File: config.mk
export PLATFORM = asap7
export DESIGN_NAME = note_sequencer
export DESIGN_NICKNAME = d
export VERILOG_FILES = /design/src/rtl/note_sequencer.sv
export SDC_FILE = /design/constraint.sdc
export NUM_CORES = 1
export LEC_CHECK = 0
export BUFFER_PORTS_ARGS = -buffer_cell BUFx2_ASAP7_75t_R
export CORE_MARGIN = 0.75
export CORE_UTILIZATION = 30
export CORNER = TC
export CTS_BUF_LIST = BUFx8_ASAP7_75t_R
export CTS_CLUSTER_DIAMETER = 8
export DETAILED_ROUTE_END_ITERATION = 16
export PLACE_DENSITY = 0.45
export RECOVER_POWER = 50
export SLEW_MARGIN = 10
export SYNTH_ARGS = -nofsm -noshare
export SYNTH_HDL_FRONTEND = slang
export SYNTH_SLANG_ARGS = --single-unit
File: constraint.sdc
# times in ps, capacitances in fF
create_clock -name clk -period 510 [get_ports clk]
set_clock_uncertainty 15 [all_clocks]
set_input_delay 153 -clock clk [delete_from_list [all_inputs] [get_ports clk]]
set_output_delay 153 -clock clk [all_outputs]
set_load 1 [all_outputs]
File: src/rtl/note_sequencer.sv
// Melody sequencer: walks a small note table, driving one square-wave tone divider.
// Optional macro SEQ_TRANSPOSE_EN adds oct_shift to raise each note 0-3 octaves.
module note_sequencer #(
    parameter int NOTES     = 8,
    parameter int CNT_W     = 21,
    parameter int DUR_W     = 16,
    parameter int TICK_DIV  = 50000,
    parameter int GAP_TICKS = 10,
    localparam int IDX_W    = $clog2(NOTES)
) (
    input  logic             clk,
    input  logic             rst,
    input  logic             load_en,
    input  logic [IDX_W-1:0] load_addr,
    input  logic [CNT_W-1:0] load_period,
    input  logic [DUR_W-1:0] load_dur,
    input  logic             start,
    input  logic             stop,
    input  logic             loop_en,
`ifdef SEQ_TRANSPOSE_EN
    input  logic [1:0]       oct_shift,
`endif
    output logic             tone_out,
    output logic             busy,
    output logic [IDX_W-1:0] note_idx,
    output logic             done
);

    localparam int PRE_W  = (TICK_DIV > 1) ? $clog2(TICK_DIV) : 1;
    localparam int GAP_W  = $clog2(GAP_TICKS + 1);
    localparam int DCNT_W = (GAP_W > DUR_W) ? GAP_W : DUR_W;
    localparam logic [PRE_W-1:0]  PRE_LAST = PRE_W'(TICK_DIV - 1);
    localparam logic [DCNT_W-1:0] GAP_LAST = (GAP_TICKS > 0) ? DCNT_W'(GAP_TICKS - 1) : '0;
    localparam logic [IDX_W-1:0]  IDX_LAST = IDX_W'(NOTES - 1);

    typedef enum logic [1:0] {IDLE, FETCH, PLAY, GAP} state_t;

    state_t            state;
    logic [CNT_W-1:0]  per_tab [NOTES];
    logic [DUR_W-1:0]  dur_tab [NOTES];
    logic [IDX_W-1:0]  idx;
    logic [CNT_W-1:0]  per_w;
    logic [CNT_W-1:0]  tcnt;
    logic [DUR_W-1:0]  dur_w;
    logic [PRE_W-1:0]  pre;
    logic [DCNT_W-1:0] dcnt;
    logic [CNT_W-1:0]  fetch_per;
    logic              tick;
    logic              finish;

    assign tick     = (pre == PRE_LAST);
    // Last entry without looping ends playback; otherwise idx+1 wraps to 0 (NOTES is 2^n).
    assign finish   = (idx == IDX_LAST) && !loop_en;
    assign note_idx = idx;

`ifdef SEQ_TRANSPOSE_EN
    logic [CNT_W-1:0] shifted;
    always_comb begin
        shifted   = per_tab[idx] >> oct_shift;
        fetch_per = shifted;
        if (per_tab[idx] != '0 && shifted == '0)
            fetch_per = CNT_W'(1);
    end
`else
    assign fetch_per = per_tab[idx];
`endif

    always_ff @(posedge clk) begin
        done <= 1'b0;
        if (rst) begin
            state    <= IDLE;
            idx      <= '0;
            tone_out <= 1'b0;
            busy     <= 1'b0;
            per_w    <= '0;
            dur_w    <= '0;
            tcnt     <= '0;
            pre      <= '0;
            dcnt     <= '0;
            for (int i = 0; i < NOTES; i++)
                dur_tab[i] <= '0;
        end else if (state != IDLE && stop) begin
            state    <= IDLE;
            busy     <= 1'b0;
            idx      <= '0;
            tone_out <= 1'b0;
        end else begin
            case (state)
                IDLE: begin
                    if (load_en) begin
                        per_tab[load_addr] <= load_period;
                        dur_tab[load_addr] <= load_dur;
                    end
                    if (start) begin
                        state <= FETCH;
                        busy  <= 1'b1;
                        idx   <= '0;
                    end
                end
                FETCH: begin
                    per_w    <= fetch_per;
                    dur_w    <= dur_tab[idx];
                    tcnt     <= '0;
                    pre      <= '0;
                    dcnt     <= '0;
                    tone_out <= 1'b0;
                    if (dur_tab[idx] != '0) begin
                        state <= PLAY;
                    end else if (finish) begin
                        state <= IDLE; busy <= 1'b0; done <= 1'b1; idx <= '0;
                    end else begin
                        idx <= idx + 1'b1;
                    end
                end
                PLAY: begin
                    if (per_w != '0) begin
                        if (tcnt == per_w - 1'b1) begin
                            tcnt     <= '0;
                            tone_out <= ~tone_out;
                        end else begin
                            tcnt <= tcnt + 1'b1;
                        end
                    end
                    pre <= tick ? '0 : pre + 1'b1;
                    if (tick) begin
                        if (dcnt == DCNT_W'(dur_w) - 1'b1) begin
                            dcnt     <= '0;
                            tone_out <= 1'b0;
                            if (GAP_TICKS != 0) begin
                                state <= GAP;
                            end else if (finish) begin
                                state <= IDLE; busy <= 1'b0; done <= 1'b1; idx <= '0;
                            end else begin
                                state <= FETCH; idx <= idx + 1'b1;
                            end
                        end else begin
                            dcnt <= dcnt + 1'b1;
                        end
                    end
                end
                GAP: begin
                    tone_out <= 1'b0;
                    pre      <= tick ? '0 : pre + 1'b1;
                    if (tick) begin
                        if (dcnt == GAP_LAST) begin
                            dcnt <= '0;
                            if (finish) begin
                                state <= IDLE; busy <= 1'b0; done <= 1'b1; idx <= '0;
                            end else begin
                                state <= FETCH; idx <= idx + 1'b1;
                            end
                        end else begin
                            dcnt <= dcnt + 1'b1;
                        end
                    end
                end
                default: state <= IDLE;
            endcase
        end
    end

endmodule

# --- Yosys cells after proc, flatten, opt, wreduce, memory -nomap -nowiden ---
# Memory sizes are Yosys's and may differ from the RTL's. A register that Yosys moved wholly into a read port is not among the register bits.
# Index checks and enable logic that the tools add are counted.
word_totals:
  output_inout_bits: 6
  memories: 2
  regBits: 77
  word_cells: 110
  ramBits: 296
memory_table:
  columns: ["name", "words", "word_bits", "read_ports", "rd_clocked_by_memory_dff", "wr", "line_no", "text"]
  rows:
  - ["per_tab", 8, 21, 1, 1, 1, "39", "logic [CNT_W-1:0] per_tab [NOTES];"]
  - ["dur_tab", 8, 16, 1, 1, 8, "40", "logic [DUR_W-1:0] dur_tab [NOTES];"]
classes:
  n_reduce_logical: 22
  n_eq_ne: 16
  add_sub_neg: 6
  n_mux: 53
  bitwise_logic: 2
op_table:
  columns: ["operator", "count"]
  rows:
  - ["$mux W16", 6]
  - ["$pmux W16 S3", 1]
  - ["$mux W21", 2]
  - ["$pmux W21 S2", 1]
  - ["$add A16 B1 Y16 const B", 2]
  - ["$pmux W16 S2", 1]
  - ["$mux W3", 8]
  - ["$mux W1", 22]
  - ["$add A21 B1 Y21 const B", 1]
  - ["$eq A21 B21 Y1", 1]
  - ["$reduce_bool A21 Y1", 1]
  - ["$sub A21 B1 Y21 const B", 1]
  - ["$eq A16 B16 Y1", 1]
  - ["$eq A16 B16 Y1 const B", 1]
  - ["$eq A16 B4 Y1 const B", 1]
  - ["$reduce_bool A16 Y1", 1]
  - ["$reduce_or A16 Y1", 1]
  - ["$sub A16 B1 Y16 const B", 1]
  - ["$mux W2", 7]
  - ["$ne A2 B2 Y1 const B", 7]
  - ["$pmux W3 S3", 1]
  - ["$pmux W2 S4", 1]
  - ["$reduce_bool A2 Y1", 4]
  - ["$reduce_and A6 Y1", 1]
  - ["17 further kinds", 25]

# --- Longest topological paths before layout ---
# Gate-level depths: netlist of run 1.
logic_depth:
  ltp_word: 8
  depth_mapped: 11
  depth_no_buf: 8

# --- Worst setup path after synthesis of run 1 ---
# No wires, ideal clock.
synth_timing:
  path_type: "input to register"
  startpoint: "input rst"
  endpoint: "memory per_tab[2][0]"
  stages: 8
  setup_slack_ps: 64.4
  required_ps: 475.0
  n_path_buf: 4
  setup_time_ps: 20.0
  arrival_ps: 410.5
  path_cell_list: "BUFx2 INVx1 AND4x1 AND3x1 BUFx2 BUFx2 BUFx2 AO21x1"
synth_via:
  elab_chain_len: 2
synth_rtl:
  columns: ["element", "line_no", "text"]
  rows:
  - ["start: declaration", "12", "input logic rst,"]
  - ["$mux W1", "70", "if (rst) begin"]
  - ["$mux W1 (implied by the code)", "91", "per_tab[load_addr] <= load_period;"]
  - ["end: declaration", "39", null]
# Every way passes these cells.

==> impl_metrics.ini, run 1 <==
[run_status]
status = finished with violations
violations = slew limit

[power]
switching_power_mw = 1.14
seq_power_share = 0.425
clkPwrFrac = 0.219
worst_ir_drop_vdd_mv = 2.79
p_int_mw = 2.61
switching_share = 0.305
p_leak_nw = 278
power_density_mw_per_mm2 = 12200
pwr-share-comb = 0.355

[global_route]
grt_overflow = 0
grt_pass1_vias = 17888
grt_first_pass_wirelength_mm = 9.91
grt_start_max_net_pins = 115
grt_usage = 0.0727

[setup_path]
endpoint_kind = flip-flop
r2r_end = note_idx[1]$_SDFFE_PP0P_
start_kind = flip-flop
crit_chain = BUFx24, OA211x2, OR3x1, AOI22x1, AND4x1, AO21x1, AO31x2, AND4x1
crit_top_cell = AND4x1
crit_cells = 8
ff2ff_setup_slack_ps = 17
path_class = flip-flop to flip-flop
worst_path_max_delay_cell = DFFHQNx3
slowest_delay_ps = 94
crit_required_ps = 567
ff2ff_path_depth = 8
endpoint = note_idx[1]$_SDFFE_PP0P_
crit_arrival_ps = 550
critical_path.top_delay_family = compound AO/OA/AOI/OAI gates
path_buf_inv = 1
critPathMaxFanout = 57

[timing]
timing.setup.tns_ps = 0
tightest_slew_ps = 355
relSlewSlack = -0.108
hold_viol_final = 0
drv_slew = 64
post-route-period-util = 0.966
setup_viol = 0
final.min_clock_period_ps = 493
max_freq_ghz = 2.03
grt_setup_unrepaired = false

[synthesis]
async_reset_ff_frac = 0
synth_area_leaders = DFFHQNx1 (40%), AO21x1 (10%), OA211x2 (7.6%), OR3x1 (6.5%), NAND2x1 (5.6%)
syn-cell-area_um2 = 290
synth_seq_area_share = 0.399
syn_inst = 2384
yosys.area.top_type = DFFHQNx1
netlist.area_leader.share = 0.399
yosys_warnings = 1
syn_nets = 2430
synth_cell_types = 39
synth-seq-cells = 397
synth-main-ff-cell = DFFHQNx1
avgSynthCellArea_um2 = 0.122

[cells_and_area]
diodes = 0
area_growth_pct = 5.97
drive_above_1_share = 0.228
finish.net_count = 2407
layout.cells.non_filler = 2689

[placement]
place_congestion = 0.542
dpl.hpwl_mm = 4.13
portBuffers = 51
numPlacedInstances = 2593

[floorplan]
coreArea_um2 = 956
die_w_um = 32.6
die_h_um = 32.6
rows = 114
ios = 52
die_area_mm2 = 0.00106
floorplan.initialDensity = 0.303

[detailed_routing]
vias_per_cell = 7.38
drt_iter0_drc = 446
ant_nets = 0
finalWirelength_mm = 6.59
drt_first_pass_iters = 4
wl_per_cell_um = 2.45
vias = 19857
drc = 0

[cts]
cts_sinks = 397
tritoncts = built
clock_latency_ps = 90
cts_buffers = 52
cts_setup_buffers = 0
ctsRootBufferMaster = BUFx8
postCtsHoldBufs = 0
post_cts_resized = 0
path_clk_slew_ps = 14
htree_levels = 2
cts_buffer_depth = 3

[hold_path]
min_path_type = flip-flop to flip-flop

[flow_run]
max-cap-violations = 0
registers in the layout, summed over array words and instances (netlist names), named ones only:
register	cells
busy	1
dcnt	16
done	1
dur_tab	128
dur_w	16
note_idx	3
per_tab	168
per_w	21
pre	16
state	2
tcnt	21
tone_out	1
per-layer routing:
layer  vias up  wire, um  track usage
M1        7978         -            -
M3         659      2960        0.138
M2       11109      3070        0.185
M5           0       150       0.0141
M7           -         0            0
M6           0         0            0
M4         111       406       0.0172
layout make-up:
| type | count | area [um^2] |
|---|---|---|
| clock buffers | 71 | 12.4 |
| clock inverters | 25 | 1.18 |
| fillers | 4507 | 648 |
| inverters | 330 | 14.4 |
| multi-input cells | 1484 | 147 |
| flip-flops and latches | 397 | 116 |
| well taps | 286 | 8.34 |
| repair buffers | 96 | 8.40 |
cells in the final DEF (no fill, tap or decap), types with 3 or more instances in the layout:
master	n
BUFx2	64
AO21x1	333
OAI22x1	10
NAND2x1	187
OR2x2	16
AND2x2	41
DFFHQNx1	395
AOI22x1	7
BUFx3	22
AND4x1	34
AOI21x1	9
OA211x2	190
INVx1	352
XNOR2x2	53
BUFx8	71
NOR2x1	170
OR4x1	28
XOR2x2	13
BUFx6f	8
OAI21x1	38
NOR3x1	3
OR5x1	12
OA21x2	55
AND3x1	44
AND5x1	12
OR3x1	214
worst min path at each step:
stage                                   startpoint                       end  slack, ps  cells after the start
after floorplan                  busy$_SDFFE_PP0P_         busy$_SDFFE_PP0P_         43                      1
final                      per_tab[1][5]$_DFFE_PP_   per_tab[1][5]$_DFFE_PP_         50                      2
after CTS                 per_tab[1][15]$_DFFE_PP_  per_tab[1][15]$_DFFE_PP_         50                      2
after global placement     per_tab[1][5]$_DFFE_PP_   per_tab[1][5]$_DFFE_PP_         50                      2
after global routing      per_tab[1][16]$_DFFE_PP_  per_tab[1][16]$_DFFE_PP_         52                      2
after detailed placement   per_tab[1][1]$_DFFE_PP_   per_tab[1][1]$_DFFE_PP_         50                      2
cells in the mapped netlist, types with 2 or more instances:
master,number
AND2x2,41
AND3x1,44
AND4x1,34
AND5x1,11
AND5x2,2
AO21x1,333
AOI211x1,2
AOI21x1,9
AOI22x1,7
BUFx2,163
BUFx3,7
BUFx6f,2
DFFHQNx1,397
INVx1,330
NAND2x1,187
NAND3x1,2
NOR2x1,170
NOR3x1,3
OA211x2,190
OA21x2,55
OAI21x1,38
OAI22x1,10
OR2x2,16
OR3x1,214
OR4x1,28
OR5x1,12
XNOR2x2,53
XOR2x2,13
per-stage QoR:
stage               hold slack (ps)  setup slack [ps]  utilization  total power [mW]  cell area, um^2
global placement               49.5              47.9        0.308              2.95              294
floorplan                      43.2              64.4            -              2.82              290
global route                   52.2              14.7        0.322              3.90              307
finish                         50.1              17.5        0.322              3.75              307
detailed placement             49.7              43.2        0.308              2.96              294
CTS                            50.5              40.6        0.322              3.78              308
worst register-to-register path: cells and delay by family, from the launching register on:
kind | cells | stage delay, ps
compound gates | 4 | 202
flops | 1 | 94
buf+inv | 1 | 44
simple gates | 3 | 123
power by group through the flow:
stage / clock network (mW) / registers [mW] / logic, mW
floorplan: 0 / 1.59 / 1.23
global placement: 0 / 1.63 / 1.33
detailed placement: 0 / 1.63 / 1.33
CTS: 0.840 / 1.60 / 1.34
global route: 0.876 / 1.61 / 1.41
finish: 0.824 / 1.60 / 1.33
cells by family (layout without fill, tap and decap cells):
family                 count (synthesis)  in the layout  share of synthesized area
AO/OA/AOI/OAI                        652            652                      0.230
XOR/XNOR                              67             67                     0.0371
buffers and inverters                503            522                     0.0943
flip-flops                           397            397                      0.399
AND/OR/NAND/NOR                      765            765                      0.240
Note: power is estimated with default switching activity, not from simulation.
==> run 2, diff against run 1 <==
--- a/config.mk
+++ b/config.mk
@@ -13,7 +13,7 @@
 export CTS_CLUSTER_DIAMETER = 8
 export DETAILED_ROUTE_END_ITERATION = 16
 export PLACE_DENSITY = 0.45
-export RECOVER_POWER = 50
+export RECOVER_POWER = 100
 export SLEW_MARGIN = 10
 export SYNTH_ARGS = -nofsm -noshare
 export SYNTH_HDL_FRONTEND = slang
==> run 2 against run 1 <==
The flow still finishes with violations (slew limit). Via count is 0.30% lower. Global-route usage stayed put. First-iteration DRC count is 9.4% lower. Non-clock buffer count stayed put. Die area stayed put. Design area is 0.12% lower. Clock-buffer cell count stayed put. Register-to-register slack better by 9 ps. Cell count stayed put. Critical endpoint unchanged. Largest cell class unchanged. Highest routed layer unchanged.
==> impl_metrics.ini, run 2 (same netlist as run 1, synthesis figures left out) <==
[placement]
place_congestion = 0.542
portBuffers = 51
place_area_um2 = 294
dpl.hpwl_mm = 4.13

[cts]
ctsRootBufferMaster = BUFx8
postCtsHoldBufs = 0
cts_buffer_depth = 3
path_clk_slew_ps = 14
htree_levels = 2
clock_latency_ps = 91
cts_sinks = 397
post_cts_resized = 0
cts_buffers = 52
tritoncts = built
cts_setup_buffers = 0

[detailed_routing]
highest_layer = M5
drt_iter0_drc = 404
m4_length_um = 404
drc = 0
finalWirelength_mm = 6.58
vias = 19797
wl_per_cell_um = 2.45
drt_first_pass_iters = 6
wl_m2_mm = 3.06
vias_per_cell = 7.36
ant_nets = 0
dr_wl_m3_mm = 2.96

[setup_path]
path_buf_inv = 1
r2r_end = note_idx[1]$_SDFFE_PP0P_
ff2ff_setup_slack_ps = 27
crit_top_cell = AND4x1
crit_cells = 8
critical_path.top_delay_family = compound AO/OA/AOI/OAI gates
crit_chain = BUFx5, OA211x2, OR3x1, AOI22x1, AND4x1, AO21x1, AO31x2, AND4x1
start_kind = flip-flop
ff2ff_path_depth = 8
crit_arrival_ps = 541
endpoint_kind = flip-flop
critPathMaxFanout = 57
worst_path_max_delay_cell = DFFHQNx3
slowest_delay_ps = 90
crit_required_ps = 567
endpoint = note_idx[1]$_SDFFE_PP0P_
path_class = flip-flop to flip-flop

[timing]
hold_ws_ps = 50.1
grt_setup_unrepaired = false
tightest_slew_ps = 325
hold_viol_final = 0
timing.setup.tns_ps = 0
drv_slew = 19
post-route-period-util = 0.948
max_freq_ghz = 2.07
final.min_clock_period_ps = 483
relSlewSlack = -0.0169
setup_viol = 0

[flow_run]
max-cap-violations = 0

[power]
switching_power_mw = 1.14
p_int_mw = 2.61
pwr-share-comb = 0.355
p_leak_nw = 277
clkPwrFrac = 0.220
switching_share = 0.305
power_density_mw_per_mm2 = 12200
seq_power_share = 0.426
worst_ir_drop_vdd_mv = 2.79

[global_route]
grt_start_max_net_pins = 115
grt_usage = 0.0727
grt_overflow = 0
grt_first_pass_wirelength_mm = 9.91
grt_pass1_vias = 17888

[floorplan]
floorplan.initialDensity = 0.303
ios = 52
coreArea_um2 = 956
die_w_um = 32.6
die_h_um = 32.6
die_area_mm2 = 0.00106
rows = 114

[hold_path]
min_path_type = flip-flop to flip-flop
worstHoldStart = per_tab[1][5]$_DFFE_PP_

[cells_and_area]
mostFrequentLayoutCell = DFFHQNx1
drive_above_1_share = 0.228
top_regs = per_tab x168, dur_tab x128
diodes = 0
regMostFlops = per_tab
area_growth_pct = 5.84
finish.net_count = 2407
largest_register_ffs = 168
num-fill-cells = 4508
final_area_um2 = 307
final_cell_mix = DFFHQNx1 (395), INVx1 (352), AO21x1 (333)

[run_status]
status = finished with violations
violations = slew limit
==> run 2: worst min-delay path by stage <==
stage                                     endpoint  cells past startpoint
after detailed placement   per_tab[1][1]$_DFFE_PP_                      2
final                      per_tab[1][5]$_DFFE_PP_                      2
after floorplan                  busy$_SDFFE_PP0P_                      1
after CTS                 per_tab[1][15]$_DFFE_PP_                      2
after global placement     per_tab[1][5]$_DFFE_PP_                      2
after global routing      per_tab[1][16]$_DFFE_PP_                      2
==> run 2: metal layers <==
layer / vias to the layer above / global-route usage
M5: 0 / 0.0141
M2: 11069 / 0.185
M3: 637 / 0.138
M4: 113 / 0.0172
M7: - / 0
M1: 7978 / -
M6: 0 / 0
==> run 2: cell type report <==
type	count	area, um^2	area share
clock buffers	71	12.4	0.0405
flip-flops and latches	397	116	0.377
multi-input cells	1484	147	0.478
repair buffers	96	8.03	0.0262
clock inverters	25	1.18	0.00385
well taps	286	8.34	0.0272
inverters	330	14.4	0.0470
==> run 2: worst register-to-register path, stage by stage, from the launching register on <==
cell and delay (ps):
DFFHQNx3 90, BUFx5 53, OA211x2 103, OR3x1 37, AOI22x1 24, AND4x1 46
AO21x1 36, AO31x2 26, AND4x1 38
==> run 2: per-stage QoR <==
stage,cells,utilization,total power [mW],setup WS (ps)
2_1_floorplan,2384,-,2.82,64.4
3_3_place_gp,2593,0.308,2.95,47.9
3_5_place_dp,2593,0.308,2.96,43.2
4_1_cts,2689,0.322,3.78,40.6
5_1_grt,2689,0.321,3.89,11.9
6_report,2689,0.321,3.75,26.6
==> run 2: power by group through the flow <==
| stage | logic, mW | clock network [mW] | registers [mW] |
|---|---|---|---|
| after floorplan | 1.23 | 0 | 1.59 |
| after global placement | 1.33 | 0 | 1.63 |
| after detailed placement | 1.33 | 0 | 1.63 |
| after CTS | 1.34 | 0.840 | 1.60 |
| after global routing | 1.40 | 0.876 | 1.61 |
| final | 1.33 | 0.824 | 1.60 |
==> run 3, diff against run 2 <==
--- a/config.mk
+++ b/config.mk
@@ -13,7 +13,7 @@
 export CTS_CLUSTER_DIAMETER = 8
 export DETAILED_ROUTE_END_ITERATION = 16
 export PLACE_DENSITY = 0.45
-export RECOVER_POWER = 100
+export RECOVER_POWER = 25
 export SLEW_MARGIN = 10
 export SYNTH_ARGS = -nofsm -noshare
 export SYNTH_HDL_FRONTEND = slang
==> run 3 against run 2 <==
The flow still finishes with violations (slew limit). First-iteration DRC count fell by 1.2%. Sequential power barely moved. Cell count did not move. Clock power barely moved. Register-to-register slack barely moved. Largest cell class unchanged.
==> impl_metrics.ini, run 3 (same netlist as run 1, synthesis figures left out) <==
[timing]
post-route-period-util = 0.950
grt_setup_unrepaired = false
timing.setup.tns_ps = 0
final.min_clock_period_ps = 484
hold_viol_final = 0
relSlewSlack = -0.00801
hold_ws_ps = 50.1
drv_slew = 14
tightest_slew_ps = 323
max_freq_ghz = 2.06
setup_viol = 0

[cts]
path_clk_slew_ps = 14
postCtsHoldBufs = 0
clock_latency_ps = 90
cts_setup_buffers = 0
ctsRootBufferMaster = BUFx8
post_cts_resized = 0
tritoncts = built
cts_sinks = 397
cts_buffer_depth = 3
cts_buffers = 52
htree_levels = 2

[cells_and_area]
num-fill-cells = 4503
drive_above_1_share = 0.228
final_cell_mix = DFFHQNx1 (395), INVx1 (352), AO21x1 (333)
seqCellArea_um2 = 116
diodes = 0
multi_input_area_um2 = 147
regMostFlops = per_tab
largest_register_ffs = 168
finish.net_count = 2407
layout.cells.non_filler = 2689
area_growth_pct = 6.09
mostFrequentLayoutCell = DFFHQNx1
top_regs = per_tab x168, dur_tab x128

[detailed_routing]
drc = 0
finalWirelength_mm = 6.58
wl_per_cell_um = 2.45
drt_iter0_drc = 399
ant_nets = 0
drt_first_pass_iters = 4
vias = 19769
vias_per_cell = 7.35

[global_route]
grt_usage = 0.0727
grt_first_pass_wirelength_mm = 9.91
grt_overflow = 0
grt_pass1_vias = 17888
grt_start_max_net_pins = 115

[run_status]
violations = slew limit
status = finished with violations

[placement]
portBuffers = 51
place_congestion = 0.542
dpl.hpwl_mm = 4.13
numPlacedInstances = 2593

[floorplan]
rows = 114
coreArea_um2 = 956
die_w_um = 32.6
floorplan.initialDensity = 0.303
die_h_um = 32.6
ios = 52
die_area_mm2 = 0.00106

[setup_path]
crit_required_ps = 567
ff2ff_setup_slack_ps = 26
endpoint_kind = flip-flop
start_kind = flip-flop
crit_arrival_ps = 541
path_class = flip-flop to flip-flop
critPathMaxFanout = 57

[power]
worst_ir_drop_vdd_mv = 2.78
power_mw = 3.76
p_leak_nw = 279
power_density_mw_per_mm2 = 12200

[flow_run]
max-cap-violations = 0

[hold_path]
min_path_type = flip-flop to flip-flop
[run 3: cell count changes in the layout (fill, tap and decap cells not counted)]
cell      before  now
BUFx5          1    0
AND5x2         1    2
BUFx2         67   60
DFFHQNx2       1    0
DFFHQNx3       1    2
AND5x1        12   11
BUFx3         19   24
BUFx24         0    1
BUFx6f         8   10
[run 3: worst paths after layout]
check,start,to,cells after the start
worst max-delay path,flip-flop,note_idx[1]$_SDFFE_PP0P_,8
worst min-delay path,per_tab[1][5]$_DFFE_PP_,per_tab[1][5]$_DFFE_PP_,2
worst max register to register,flip-flop,note_idx[1]$_SDFFE_PP0P_,8
worst min register to register,per_tab[1][5]$_DFFE_PP_,per_tab[1][5]$_DFFE_PP_,2
[run 3: layout make-up]
| class | instances | share of cell area |
|---|---|---|
| timing repair buffer | 96 | 0.0279 |
| multi-input combinational | 1484 | 0.477 |
| tap | 286 | 0.0271 |
| clock buffer | 71 | 0.0404 |
| sequential | 397 | 0.377 |
| inverter | 330 | 0.0469 |
| clock inverter | 25 | 0.00384 |
[run 3: critical path, cell delays in order (launching register included)]
cell and delay (ps):
DFFHQNx3 94, BUFx24 43, OA211x2 63, OR3x1 36
AOI22x1 24, AND4x1 48, AO21x1 34, AO31x2 25
AND4x1 38
[run 3: where the power goes]
| part | total, mW | leakage, nW | internal [mW] | switching (mW) |
|---|---|---|---|---|
| combinational | 1.33 | 172 | 0.747 | 0.587 |
| sequential | 1.60 | 89.2 | 1.39 | 0.210 |
| clock | 0.824 | 17.7 | 0.477 | 0.347 |
| total | 3.76 | 279 | 2.61 | 1.14 |
[run 3: stage by stage]
stage | worst slack, ps | utilization | area, um^2
final | 25.7 | 0.322 | 308
after global routing | 14.7 | 0.322 | 308
after CTS | 40.6 | 0.322 | 308
after detailed placement | 43.2 | 0.308 | 294
after global placement | 47.9 | 0.308 | 294
after floorplan | 64.4 | - | 290
[run 3: metal layers]
metal | part of all wire | up-vias | GRT usage | wire (um)
M1 | - | 7978 | - | -
M2 | 0.46 | 11014 | 0.185 | 3060
M3 | 0.45 | 665 | 0.138 | 2950
M4 | 0.063 | 112 | 0.0172 | 414
M5 | 0.023 | 0 | 0.0141 | 151
M6 | 0 | 0 | 0 | 0
M7 | 0 | - | 0 | 0
